==> src/rtl/bus_transfer_controller_if.sv <==
// bus_transfer_controller_if: request/strobe bundle between control unit, sequencer and register bank.
interface bus_transfer_controller_if #(
   parameter int NUM_REGS  = 8,
   parameter int SEL_WIDTH = 3
) ();
   logic                 req;
   logic [SEL_WIDTH-1:0] src;
   logic [SEL_WIDTH-1:0] dst;
   logic                 busy;
   logic                 done;
   logic                 error;
   logic [NUM_REGS-1:0]  enable;
   logic [NUM_REGS-1:0]  latch;
   logic [15:0]          xfer_count;
   modport master (output req, src, dst, input busy, done, error, enable, latch, xfer_count);
   modport slave  (input req, src, dst, output busy, done, error, enable, latch, xfer_count);
endinterface

==> src/rtl/bus_transfer_controller.sv <==
// bus_transfer_controller: break-before-make drive/capture strobe sequencer for a shared register bus.
module bus_transfer_controller #(
   parameter int NUM_REGS  = 8,
   parameter int SEL_WIDTH = 3
) (
   input logic clk,
   input logic reset,
   bus_transfer_controller_if.slave bus
);
   typedef enum logic [1:0] {IDLE, DRIVE, CAPTURE, DONE} state_t;
   state_t state;
   logic [SEL_WIDTH-1:0] dst_q;
   logic valid;
   function automatic logic [NUM_REGS-1:0] onehot(input logic [SEL_WIDTH-1:0] i);
      return NUM_REGS'(1) << i;
   endfunction
   // indices are widened so NUM_REGS == 2**SEL_WIDTH still compares correctly
   assign valid = bus.src != bus.dst && 32'(bus.src) < NUM_REGS && 32'(bus.dst) < NUM_REGS;
   always_ff @(posedge clk) begin
      if (reset) begin
         state          <= IDLE;
         dst_q          <= '0;
         bus.busy       <= 1'b0;
         bus.done       <= 1'b0;
         bus.error      <= 1'b0;
         bus.enable     <= '0;
         bus.latch      <= '0;
         bus.xfer_count <= '0;
      end else begin
         bus.done  <= 1'b0;
         bus.error <= 1'b0;
         case (state)
            IDLE: begin
               bus.error <= bus.req && !valid;
               if (bus.req && valid) begin
                  state      <= DRIVE;
                  dst_q      <= bus.dst;
                  bus.busy   <= 1'b1;
                  bus.enable <= onehot(bus.src);
               end
            end
            DRIVE: begin
               state     <= CAPTURE;
               bus.latch <= onehot(dst_q);
            end
            CAPTURE: begin
               state          <= DONE;
               bus.enable     <= '0;
               bus.latch      <= '0;
               bus.done       <= 1'b1;
               bus.xfer_count <= bus.xfer_count + 16'd1;
            end
            DONE: begin
               state    <= IDLE;
               bus.busy <= 1'b0;
            end
         endcase
      end
   end
endmodule

==> src/flat_wrapper.sv <==
// flat-port wrapper written by rule: the top's interface ports become plain ports
module bus_transfer_controller_flat 
#(
   parameter int NUM_REGS  = 8,
   parameter int SEL_WIDTH = 3
)
  (clk, reset, bus_req, bus_src, bus_dst, bus_busy, bus_done, bus_error, bus_enable, bus_latch, bus_xfer_count);
  bus_transfer_controller_if #(.NUM_REGS(NUM_REGS), .SEL_WIDTH(SEL_WIDTH)) bus_i ();
  input logic clk;
  input logic reset;
  input wire logic [$bits(bus_i.req)-1:0] bus_req;
  input wire logic [$bits(bus_i.src)-1:0] bus_src;
  input wire logic [$bits(bus_i.dst)-1:0] bus_dst;
  output wire logic [$bits(bus_i.busy)-1:0] bus_busy;
  output wire logic [$bits(bus_i.done)-1:0] bus_done;
  output wire logic [$bits(bus_i.error)-1:0] bus_error;
  output wire logic [$bits(bus_i.enable)-1:0] bus_enable;
  output wire logic [$bits(bus_i.latch)-1:0] bus_latch;
  output wire logic [$bits(bus_i.xfer_count)-1:0] bus_xfer_count;
  assign bus_i.req = bus_req;
  assign bus_i.src = bus_src;
  assign bus_i.dst = bus_dst;
  assign bus_busy = bus_i.busy;
  assign bus_done = bus_i.done;
  assign bus_error = bus_i.error;
  assign bus_enable = bus_i.enable;
  assign bus_latch = bus_i.latch;
  assign bus_xfer_count = bus_i.xfer_count;
  bus_transfer_controller #(.NUM_REGS(NUM_REGS), .SEL_WIDTH(SEL_WIDTH)) u_core (.clk(clk), .reset(reset), .bus(bus_i));
endmodule
==> config.mk <==
export PLATFORM = ihp-sg13g2
export DESIGN_NAME = bus_transfer_controller_flat
export DESIGN_NICKNAME = d
export VERILOG_FILES = /design/src/rtl/bus_transfer_controller_if.sv /design/src/rtl/bus_transfer_controller.sv /design/src/flat_wrapper.sv
export SDC_FILE = /design/constraint.sdc
export NUM_CORES = 1
export LEC_CHECK = 0
export BUFFER_PORTS_ARGS = -buffer_cell sg13g2_buf_2
export CORE_UTILIZATION = 49
export CTS_CLUSTER_DIAMETER = 80
export CTS_CLUSTER_SIZE = 7
export DETAILED_ROUTE_END_ITERATION = 12
export PLACE_DENSITY_LB_ADDON = 0.15
export SLEW_MARGIN = 20
export SYNTH_ARGS = -nofsm -noshare
export SYNTH_HDL_FRONTEND = slang
export SYNTH_SLANG_ARGS = --single-unit
==> constraint.sdc <==
create_clock -name clk -period 1.09 [get_ports clk]
set_input_delay 0.218 -clock clk [delete_from_list [all_inputs] [get_ports clk]]
set_output_delay 0.218 -clock clk [all_outputs]
set_load 0.05 [all_outputs]
==> results.cfg, run 1 <==
[outcome]
status = finished, final reports clean

[power]
peakVddDrop_mv = 3.87
p_per_area_nw_per_um2 = 673
p_total_uw = 3000
leakagePower_uw = 0.153

[clock_tree]
htreeDepth = 3
path_clk_slew_ns = 0.04
cts_tree = built
clkSinkCount = 40
hold_buffers = 0
numCtsBuffers = 9
insertion_delay_ns = 0.23
root_buffer = buf_4
cts_buffer_depth = 2

[final_layout]
final_layout_size_suffix_gt1_share_pct = 20.8
multi_input_area_sq_um = 1380
final_common_cell = buf_2
fin_util_pct = 67.4
final_nets = 316
final_cell_mix = buf_2, tiehi, dfrbpq_1, nor2_1, buf_1
area_growth_pct = 28.6
seqCellArea_sq_um = 1970
n_antenna_cell = 0
nFillCells = 344
fin_cells = 312

[detailed_routing]
drt_iter0_drc = 54
avgRoutedWirePerCell_um = 18.7
vias = 1588
dr.pass1.iters = 4
wl_mm = 5.83
drc = 0
ant_nets = 0
viasPerCell = 5.09

[synthesis]
synth_cells = 198
ys_ff_latch = 40
ys_seq_area_share_pct = 56.4
syn_area_sq_um = 3470
synth_cell_types = 25
synth_warnings = 1
avgSynthCellArea_sq_um = 17.5

[setup_path]
r2r_start = u_core.bus.xfer_count[1]$_SDFFE_PP0P_
arrival_ns = 1.17
r2r-end = u_core.bus.xfer_count[14]$_SDFFE_PP0P_
crit_type = reg2reg
startpoint_type = flop
reg2reg_depth = 4
startpoint = u_core.bus.xfer_count[1]$_SDFFE_PP0P_
required_ns = 1.20
crit_fanout = 7
r2r_slack_ns = 0.03
worst_setup_path_end_kind = flop

[global_route]
overflow = 0
grt_usage_pct = 6.02
grt_pass1_vias = 1623
grt_pass1_wl_mm = 9.42
grt_max_degree = 9
antenna_found_initial = 0

[sta]
fin_skew_ns = 0.00340
slew_headroom_pct = 92.8
finalSetupViolations = 0
final_hold_viol_count = 0
worst_slew_pin_slew_ns = 0.180
rsz0062_at_grt = yes
drv_fanout = 0
fin_ws_ns = 0.0330
max_freq_mhz = 946
finalCritPeriodShare_pct = 97.0
drv_slew = 0
fin_crit_ns = 1.06

[hold_path]
holdPathStages = 3
hp-class = in2reg
min_from = bus_req
worstHoldEndpoint = u_core.state[0]$_SDFFE_PP0P_

[die]
core_area_sq_um = 6630
ioPinCount = 44
die_w_um = 119
nWellTaps = 0
start_util_pct = 52.4
floorplan.die_area_sq_um = 14200
num_rows = 21
die_h_um = 119

[placement]
dp_hpwl_mm = 4.55
dp_cells = 292
numPortBuffers = 43
post-place-ws_ns = 0.0529
gp_congestion = 0.477

[flow_run]
maxCapViolCount = 0
-- power breakdown --
group / internal (uW) / switching (uW)
clock: 374 / 337
combinational: 82.2 / 158
sequential: 2030 / 16.2
-- how the worst max path moves through the flow --
stage	slack [ns]	cells past startpoint	to
after detailed placement	0.05	4	u_core.bus.xfer_count[12]$_SDFFE_PP0P_
after floorplan	-0.05	5	u_core.bus.xfer_count[12]$_SDFFE_PP0P_
after CTS	0.03	4	u_core.bus.xfer_count[12]$_SDFFE_PP0P_
final	0.03	4	u_core.bus.xfer_count[14]$_SDFFE_PP0P_
after global placement	0.08	6	u_core.bus.xfer_count[11]$_SDFFE_PP0P_
after global routing	-0.03	5	u_core.bus.xfer_count[14]$_SDFFE_PP0P_
-- area by class of cell --
class,instances,area share [%]
multi-input cells,136,31.0
repair buffers,67,12.7
flip-flops and latches,40,44.1
tie cells,40,6.50
inverters,13,1.58
clock buffers,16,4.06
-- sequential cells by signal, summed over array words and instances, names as in the netlist --
register,cells
u_core.bus.xfer_count,16
u_core.bus.enable,8
u_core.bus.latch,8
u_core.dst_q,3
u_core.state,2
u_core.bus.busy,1
u_core.bus.done,1
u_core.bus.error,1
-- timing repair --
| action | in CTS | in global routing |
|---|---|---|
| setup buffers | 0 | 4 |
| gates resized for setup | 0 | 4 |
| setup endpoints to repair | 0 | 8 |
-- metal layers --
layer | wire length (um) | share of wire [%] | GRT usage, % | vias to the layer above
Metal5 | 0 | 0 | 0 | -
Metal3 | 2490 | 43 | 9.12 | 13
Metal4 | 33 | 0.57 | 0 | 0
Metal2 | 3310 | 57 | 15.7 | 682
Metal1 | - | - | - | 893
-- stage by stage --
| step | instance area (sq um) | TNS [ns] | hold slack [ns] |
|---|---|---|---|
| floorplan | 3770 | -0.114 | 0.319 |
| global placement | 4230 | 0 | 0.289 |
| detailed placement | 4230 | 0 | 0.291 |
| CTS | 4410 | 0 | 0.184 |
| global route | 4470 | -0.123 | 0.174 |
| finish | 4470 | 0 | 0.191 |
-- Yosys cell counts, drive strengths merged --
| cell | n | area (sq um) |
|---|---|---|
| o21ai | 13 | 118 |
| nor2b | 15 | 136 |
| nand2 | 5 | 36.3 |
| nor3 | 2 | 25.4 |
| a22oi | 9 | 97.6 |
| a21oi | 5 | 45.4 |
| or3 | 2 | 25.4 |
| nor4 | 7 | 76.2 |
| xor2 | 2 | 29.0 |
| nand3b | 2 | 25.4 |
| dfrbpq | 40 | 1960 |
| tiehi | 1 | 7.26 |
| xnor2 | 11 | 160 |
| nand2b | 2 | 18.1 |
| nand4 | 8 | 87.1 |
| inv | 13 | 70.8 |
| buf | 8 | 81.6 |
| mux2 | 5 | 90.7 |
| nor2 | 32 | 232 |
| nand3 | 10 | 90.7 |
| or4 | 1 | 14.5 |
| and2 | 5 | 45.4 |
-- worst max-delay path, stage by stage (launching register included) --
cell and delay [ns]:
dfrbpq_1 0.24, nand2_2 0.15, or4_1 0.31, or3_1 0.18, a21oi_2 0.06
-- kinds of logic after synthesis --
family	after synthesis	synth area share, %
xor+xnor	13	5.43
simple gates	91	23.4
compound gates	27	7.51
flops	40	56.4
buf+inv	21	4.39
other cells	1	0.209
mux	5	2.61
Note: power is estimated with default switching activity, not from simulation.
==> inputs of run 2 (changes only) <==
CORE_UTILIZATION = 50   (was 49)
clock period = 1.1 ns   (was 1.09 ns; I/O delays follow)
==> results.cfg, run 2 (synthesized netlist as in run 1, its figures left out) <==
[outcome]
status = finished, final reports clean

[sta]
finalCritPeriodShare_pct = 97.6
rsz0062_at_grt = yes
max_freq_mhz = 932
drv_fanout = 0
drv_slew = 0
worst_slew_pin_slew_ns = 0.256
slew_headroom_pct = 89.8
final_hold_viol_count = 0
fin_crit_ns = 1.07
finalSetupViolations = 0
fin_skew_ns = 0.00326

[final_layout]
n_antenna_cell = 0
final_layout_size_suffix_gt1_share_pct = 20.2
final_nets = 316
fin_cells = 312
regMostFlops = u_core.bus.xfer_count
nFillCells = 340
final_cell_mix = buf_2, tiehi, dfrbpq_1, nor2_1, buf_1
area_growth_pct = 28.0
final_common_cell = buf_2
seqCellArea_sq_um = 1970
stdcell_area_sq_um = 4440
fin_util_pct = 67.4
multi_input_area_sq_um = 1360
largest_reg_flops = 16
reg.largest.list = u_core.bus.xfer_count x16, u_core.bus.enable x8, u_core.bus.latch x8

[die]
core_area_sq_um = 6590
die_w_um = 118
start_util_pct = 52.7
die_h_um = 118
ioPinCount = 44
nWellTaps = 0
num_rows = 21
floorplan.die_area_sq_um = 14000

[setup_path]
cp_slowest_cell = or4_1
r2r_slack_ns = 0.03
crit_buf_inv = 1
arrival_ns = 1.17
crit_fanout = 6
worst_setup_path_end_kind = flop
startpoint_type = flop
required_ns = 1.19
r2r-end = u_core.bus.xfer_count[12]$_SDFFE_PP0P_
crit_type = reg2reg
cp_cell_sequence = nand4_1, buf_2, or4_1, or3_1, a21oi_1
r2r_start = u_core.bus.xfer_count[4]$_SDFFE_PP0P_
cpLargestDelayFamily = simple AND/OR/NAND/NOR gates
reg2reg_depth = 5
max_stage_delay_ns = 0.26

[hold_path]
worstHoldEndpoint = u_core.bus.error$_SDFF_PP0_
min_from = bus_req
hp-class = in2reg
holdPathStages = 3

[placement]
dp_hpwl_mm = 4.63
placed_area_sq_um = 4220
numPortBuffers = 43
gp_congestion = 0.470
dp_cells = 291

[clock_tree]
path_clk_slew_ns = 0.04
cts_tree = built
cts_buffer_depth = 2
insertion_delay_ns = 0.22
hold_buffers = 0
clkSinkCount = 40
htreeDepth = 3
root_buffer = buf_4
numCtsBuffers = 9

[global_route]
grt_pass1_wl_mm = 9.53
overflow = 0
grt_pass1_vias = 1594
grt_usage_pct = 6.14
antenna_found_initial = 0
grt_max_degree = 9

[detailed_routing]
wl_mm = 5.94
ant_nets = 0
drc = 0
drt_iter0_drc = 43
dr.pass1.iters = 4
vias = 1600
viasPerCell = 5.13
avgRoutedWirePerCell_um = 19.1

[power]
leakagePower_uw = 0.152
peakVddDrop_mv = 4.86
p_total_uw = 2970
p_per_area_nw_per_um2 = 668

[flow_run]
maxCapViolCount = 0
run 2: cell types whose count changed in the layout (fill, tap and decap cells not counted):
cell,delta
a21oi_1,+1
a21oi_2,-1
nand2b_1,-1
nand2b_2,+1
nor4_1,+2
nor4_2,-2
run 2: through the flow:
stage	hold WS (ns)	setup TNS (ns)	worst slack [ns]
6_report	0.190	0	0.0266
3_3_place_gp	0.281	0	0.0664
4_1_cts	0.189	0	0.0146
2_1_floorplan	0.321	-0.0832	-0.0416
5_1_grt	0.178	-0.0952	-0.0430
3_5_place_dp	0.289	0	0.0238
run 2: repair_timing:
action	in CTS	in global routing
resized for setup	0	1
setup buffers	0	5
setup endpoints to repair	0	9
hold endpoints to repair	0	0
run 2: metal layers:
layer / wire, um / part of all wire, % / vias to the layer above / global-route usage [%]
Metal1: - / - / 893 / -
Metal2: 3320 / 56 / 696 / 15.5
Metal3: 2560 / 43 / 11 / 9.73
Metal4: 68 / 1.1 / 0 / 0
Metal5: 0 / 0 / - / 0
run 2: worst max-delay path by stage:
| stage | startpoint | to | slack, ns | cells after the start |
|---|---|---|---|---|
| 3_3_place_gp | u_core.bus.xfer_count[5]$_SDFFE_PP0P_ | u_core.bus.xfer_count[9]$_SDFFE_PP0P_ | 0.07 | 5 |
| 4_1_cts | u_core.bus.xfer_count[3]$_SDFFE_PP0P_ | u_core.bus.xfer_count[12]$_SDFFE_PP0P_ | 0.01 | 4 |
| 3_5_place_dp | u_core.bus.xfer_count[5]$_SDFFE_PP0P_ | u_core.bus.xfer_count[12]$_SDFFE_PP0P_ | 0.02 | 4 |
| 2_1_floorplan | u_core.bus.xfer_count[2]$_SDFFE_PP0P_ | u_core.bus.xfer_count[12]$_SDFFE_PP0P_ | -0.04 | 5 |
| 5_1_grt | u_core.bus.xfer_count[4]$_SDFFE_PP0P_ | u_core.bus.xfer_count[12]$_SDFFE_PP0P_ | -0.04 | 5 |
| 6_report | u_core.bus.xfer_count[4]$_SDFFE_PP0P_ | u_core.bus.xfer_count[12]$_SDFFE_PP0P_ | 0.03 | 5 |
run 2: tightest hold or removal path, delay by kind of cell:
kind / cells / cell delay, ns
and+or+nand+nor: 2 / 0.09
buffers and inverters: 1 / 0.07
run 2: layout make-up:
cell class	count	share of cell area [%]
clock buffer	16	4.08
inverter	13	1.59
multi-input combinational	136	30.7
sequential	40	44.3
tie	40	6.53
timing repair buffer	67	12.8
run 2: power by group:
| group | switching, uW | total (uW) | internal [uW] |
|---|---|---|---|
| Sequential | 18.5 | 2040 | 2020 |
| Clock | 325 | 696 | 371 |
| Combinational | 153 | 236 | 82.5 |
==> inputs of run 3 (changes only) <==
CORE_ASPECT_RATIO = 1.2   (was unset)
PLACE_DENSITY = 0.75   (was unset)
PLACE_DENSITY_LB_ADDON = unset   (was 0.15)
==> results.cfg, run 3 (synthesized netlist as in run 1, its figures left out) <==
[outcome]
status = finished, final reports clean

[die]
ioPinCount = 44
num_rows = 23
floorplan.die_area_sq_um = 14000
nWellTaps = 0
die_w_um = 111
start_util_pct = 53.0
core_area_sq_um = 6550
die_h_um = 126

[clock_tree]
clkSinkCount = 40
hold_buffers = 0
insertion_delay_ns = 0.22
root_buffer = buf_4
path_clk_slew_ns = 0.04
numCtsBuffers = 9
cts_buffer_depth = 2
cts_tree = built
htreeDepth = 3

[final_layout]
fin_util_pct = 69.3
area_growth_pct = 30.8
reg.largest.list = u_core.bus.xfer_count x16, u_core.bus.enable x8, u_core.bus.latch x8
fin_cells = 321
regMostFlops = u_core.bus.xfer_count
n_antenna_cell = 0
stdcell_area_sq_um = 4540
final_common_cell = buf_2
final_nets = 325
final_layout_size_suffix_gt1_share_pct = 21.2
final_cell_mix = buf_2, tiehi, buf_1, dfrbpq_1, nor2_1
largest_reg_flops = 16

[placement]
gp_congestion = 0.479
dp_hpwl_mm = 4.67
placed_area_sq_um = 4230
post-place-ws_ns = 0.0677
numPortBuffers = 43
dp_cells = 292

[power]
leakagePower_uw = 0.148
p_int_uw = 2470
p_per_area_nw_per_um2 = 655
pwr-share-seq_pct = 68.4
peakVddDrop_mv = 3.10
net-switching-power_uw = 504
clockPowerShare_pct = 23.5
combPwrFrac_pct = 8.0
swShare_pct = 16.9

[global_route]
gr-max-usage-layer = Metal2
grt_usage_pct = 6.28
use_metal4_pct = 0.172
overflow = 0
grt_max_degree = 9
grt_pass1_vias = 1629
metal2_usage_pct = 16.9
use_metal3_pct = 9.13
grt_pass1_wl_mm = 9.67
antenna_found_initial = 0

[sta]
finalCritPeriodShare_pct = 96.2
fin_crit_ns = 1.06
final_hold_viol_count = 0
max_freq_mhz = 945
slew_headroom_pct = 92.6
worst_slew_pin_slew_ns = 0.186
drv_slew = 0
finalSetupViolations = 0
fin_ws_ns = 0.0418
tns_ns = 0
drv_fanout = 0
fin_skew_ns = 0.00472
rsz0062_at_grt = yes

[detailed_routing]
avgRoutedWirePerCell_um = 19.1
dr.pass1.iters = 4
drt_iter0_drc = 95
wl_mm = 6.13
viasPerCell = 5.16
ant_nets = 0
vias = 1655
drc = 0

[setup_path]
cp_slowest_cell = or4_1
startpoint_type = flop
required_ns = 1.20
arrival_ns = 1.16
reg2reg_depth = 5
crit_fanout = 6
worst_setup_path_end_kind = flop
cp_cell_sequence = nand4_1, buf_2, or4_1, or3_1, a21oi_2
crit_type = reg2reg
max_stage_delay_ns = 0.26

[hold_path]
holdPathStages = 3
hp-class = in2reg

[flow_run]
maxCapViolCount = 0
run 3: cell types whose count changed in the layout (fill, tap and decap cells not counted), sizes merged:
cell	delta
buf	+9
run 3: power by group through the flow:
stage,clock network [uW],registers [uW],logic [uW]
2_1_floorplan,0,2100,129
3_3_place_gp,0,2060,231
3_5_place_dp,0,2060,233
4_1_cts,727,2040,234
5_1_grt,790,2040,264
6_report,701,2040,239
run 3: cell type report:
| class | instances | area, sq um |
|---|---|---|
| clock buffers | 16 | 181 |
| tie cells | 40 | 290 |
| inverters | 13 | 70.8 |
| multi-input cells | 136 | 1390 |
| repair buffers | 76 | 633 |
| flip-flops and latches | 40 | 1970 |
| fillers | 310 | 2010 |
run 3: through the flow:
step	hold WS [ns]	total power (uW)
finish	0.200	2980
global route	0.177	3090
CTS	0.188	3000
detailed placement	0.290	2290
global placement	0.288	2290
floorplan	0.321	2230
run 3: final timing paths:
| path | start | endpoint | slack (ns) |
|---|---|---|---|
| worst min register to register | u_core.bus.enable[1]$_SDFFE_PP0P_ | u_core.bus.enable[1]$_SDFFE_PP0P_ | 0.30 |
| worst max register to register | u_core.bus.xfer_count[4]$_SDFFE_PP0P_ | u_core.bus.xfer_count[14]$_SDFFE_PP0P_ | 0.04 |
| worst max-delay path | u_core.bus.xfer_count[4]$_SDFFE_PP0P_ | u_core.bus.xfer_count[14]$_SDFFE_PP0P_ | 0.04 |
| worst min-delay path | bus_src[0] | u_core.bus.enable[7]$_SDFFE_PP0P_ | 0.20 |
run 3: repair_timing:
item                                    CTS  global route
endpoints found under the setup margin    0             7
setup buffers                             0            13
resized for setup                         0             6
run 3: metal layers:
layer   vias to the layer above  wire (um)
Metal3                       32       2490
Metal5                        -          0
Metal1                      908          -
Metal4                        0        201
Metal2                      715       3430
run 3: worst max-delay path: cells and delay by family (launching register included):
| kind | cells | cell delay [ns] |
|---|---|---|
| compound gates | 1 | 0.07 |
| simple gates | 3 | 0.55 |
| flops | 1 | 0.20 |
| buf+inv | 1 | 0.12 |
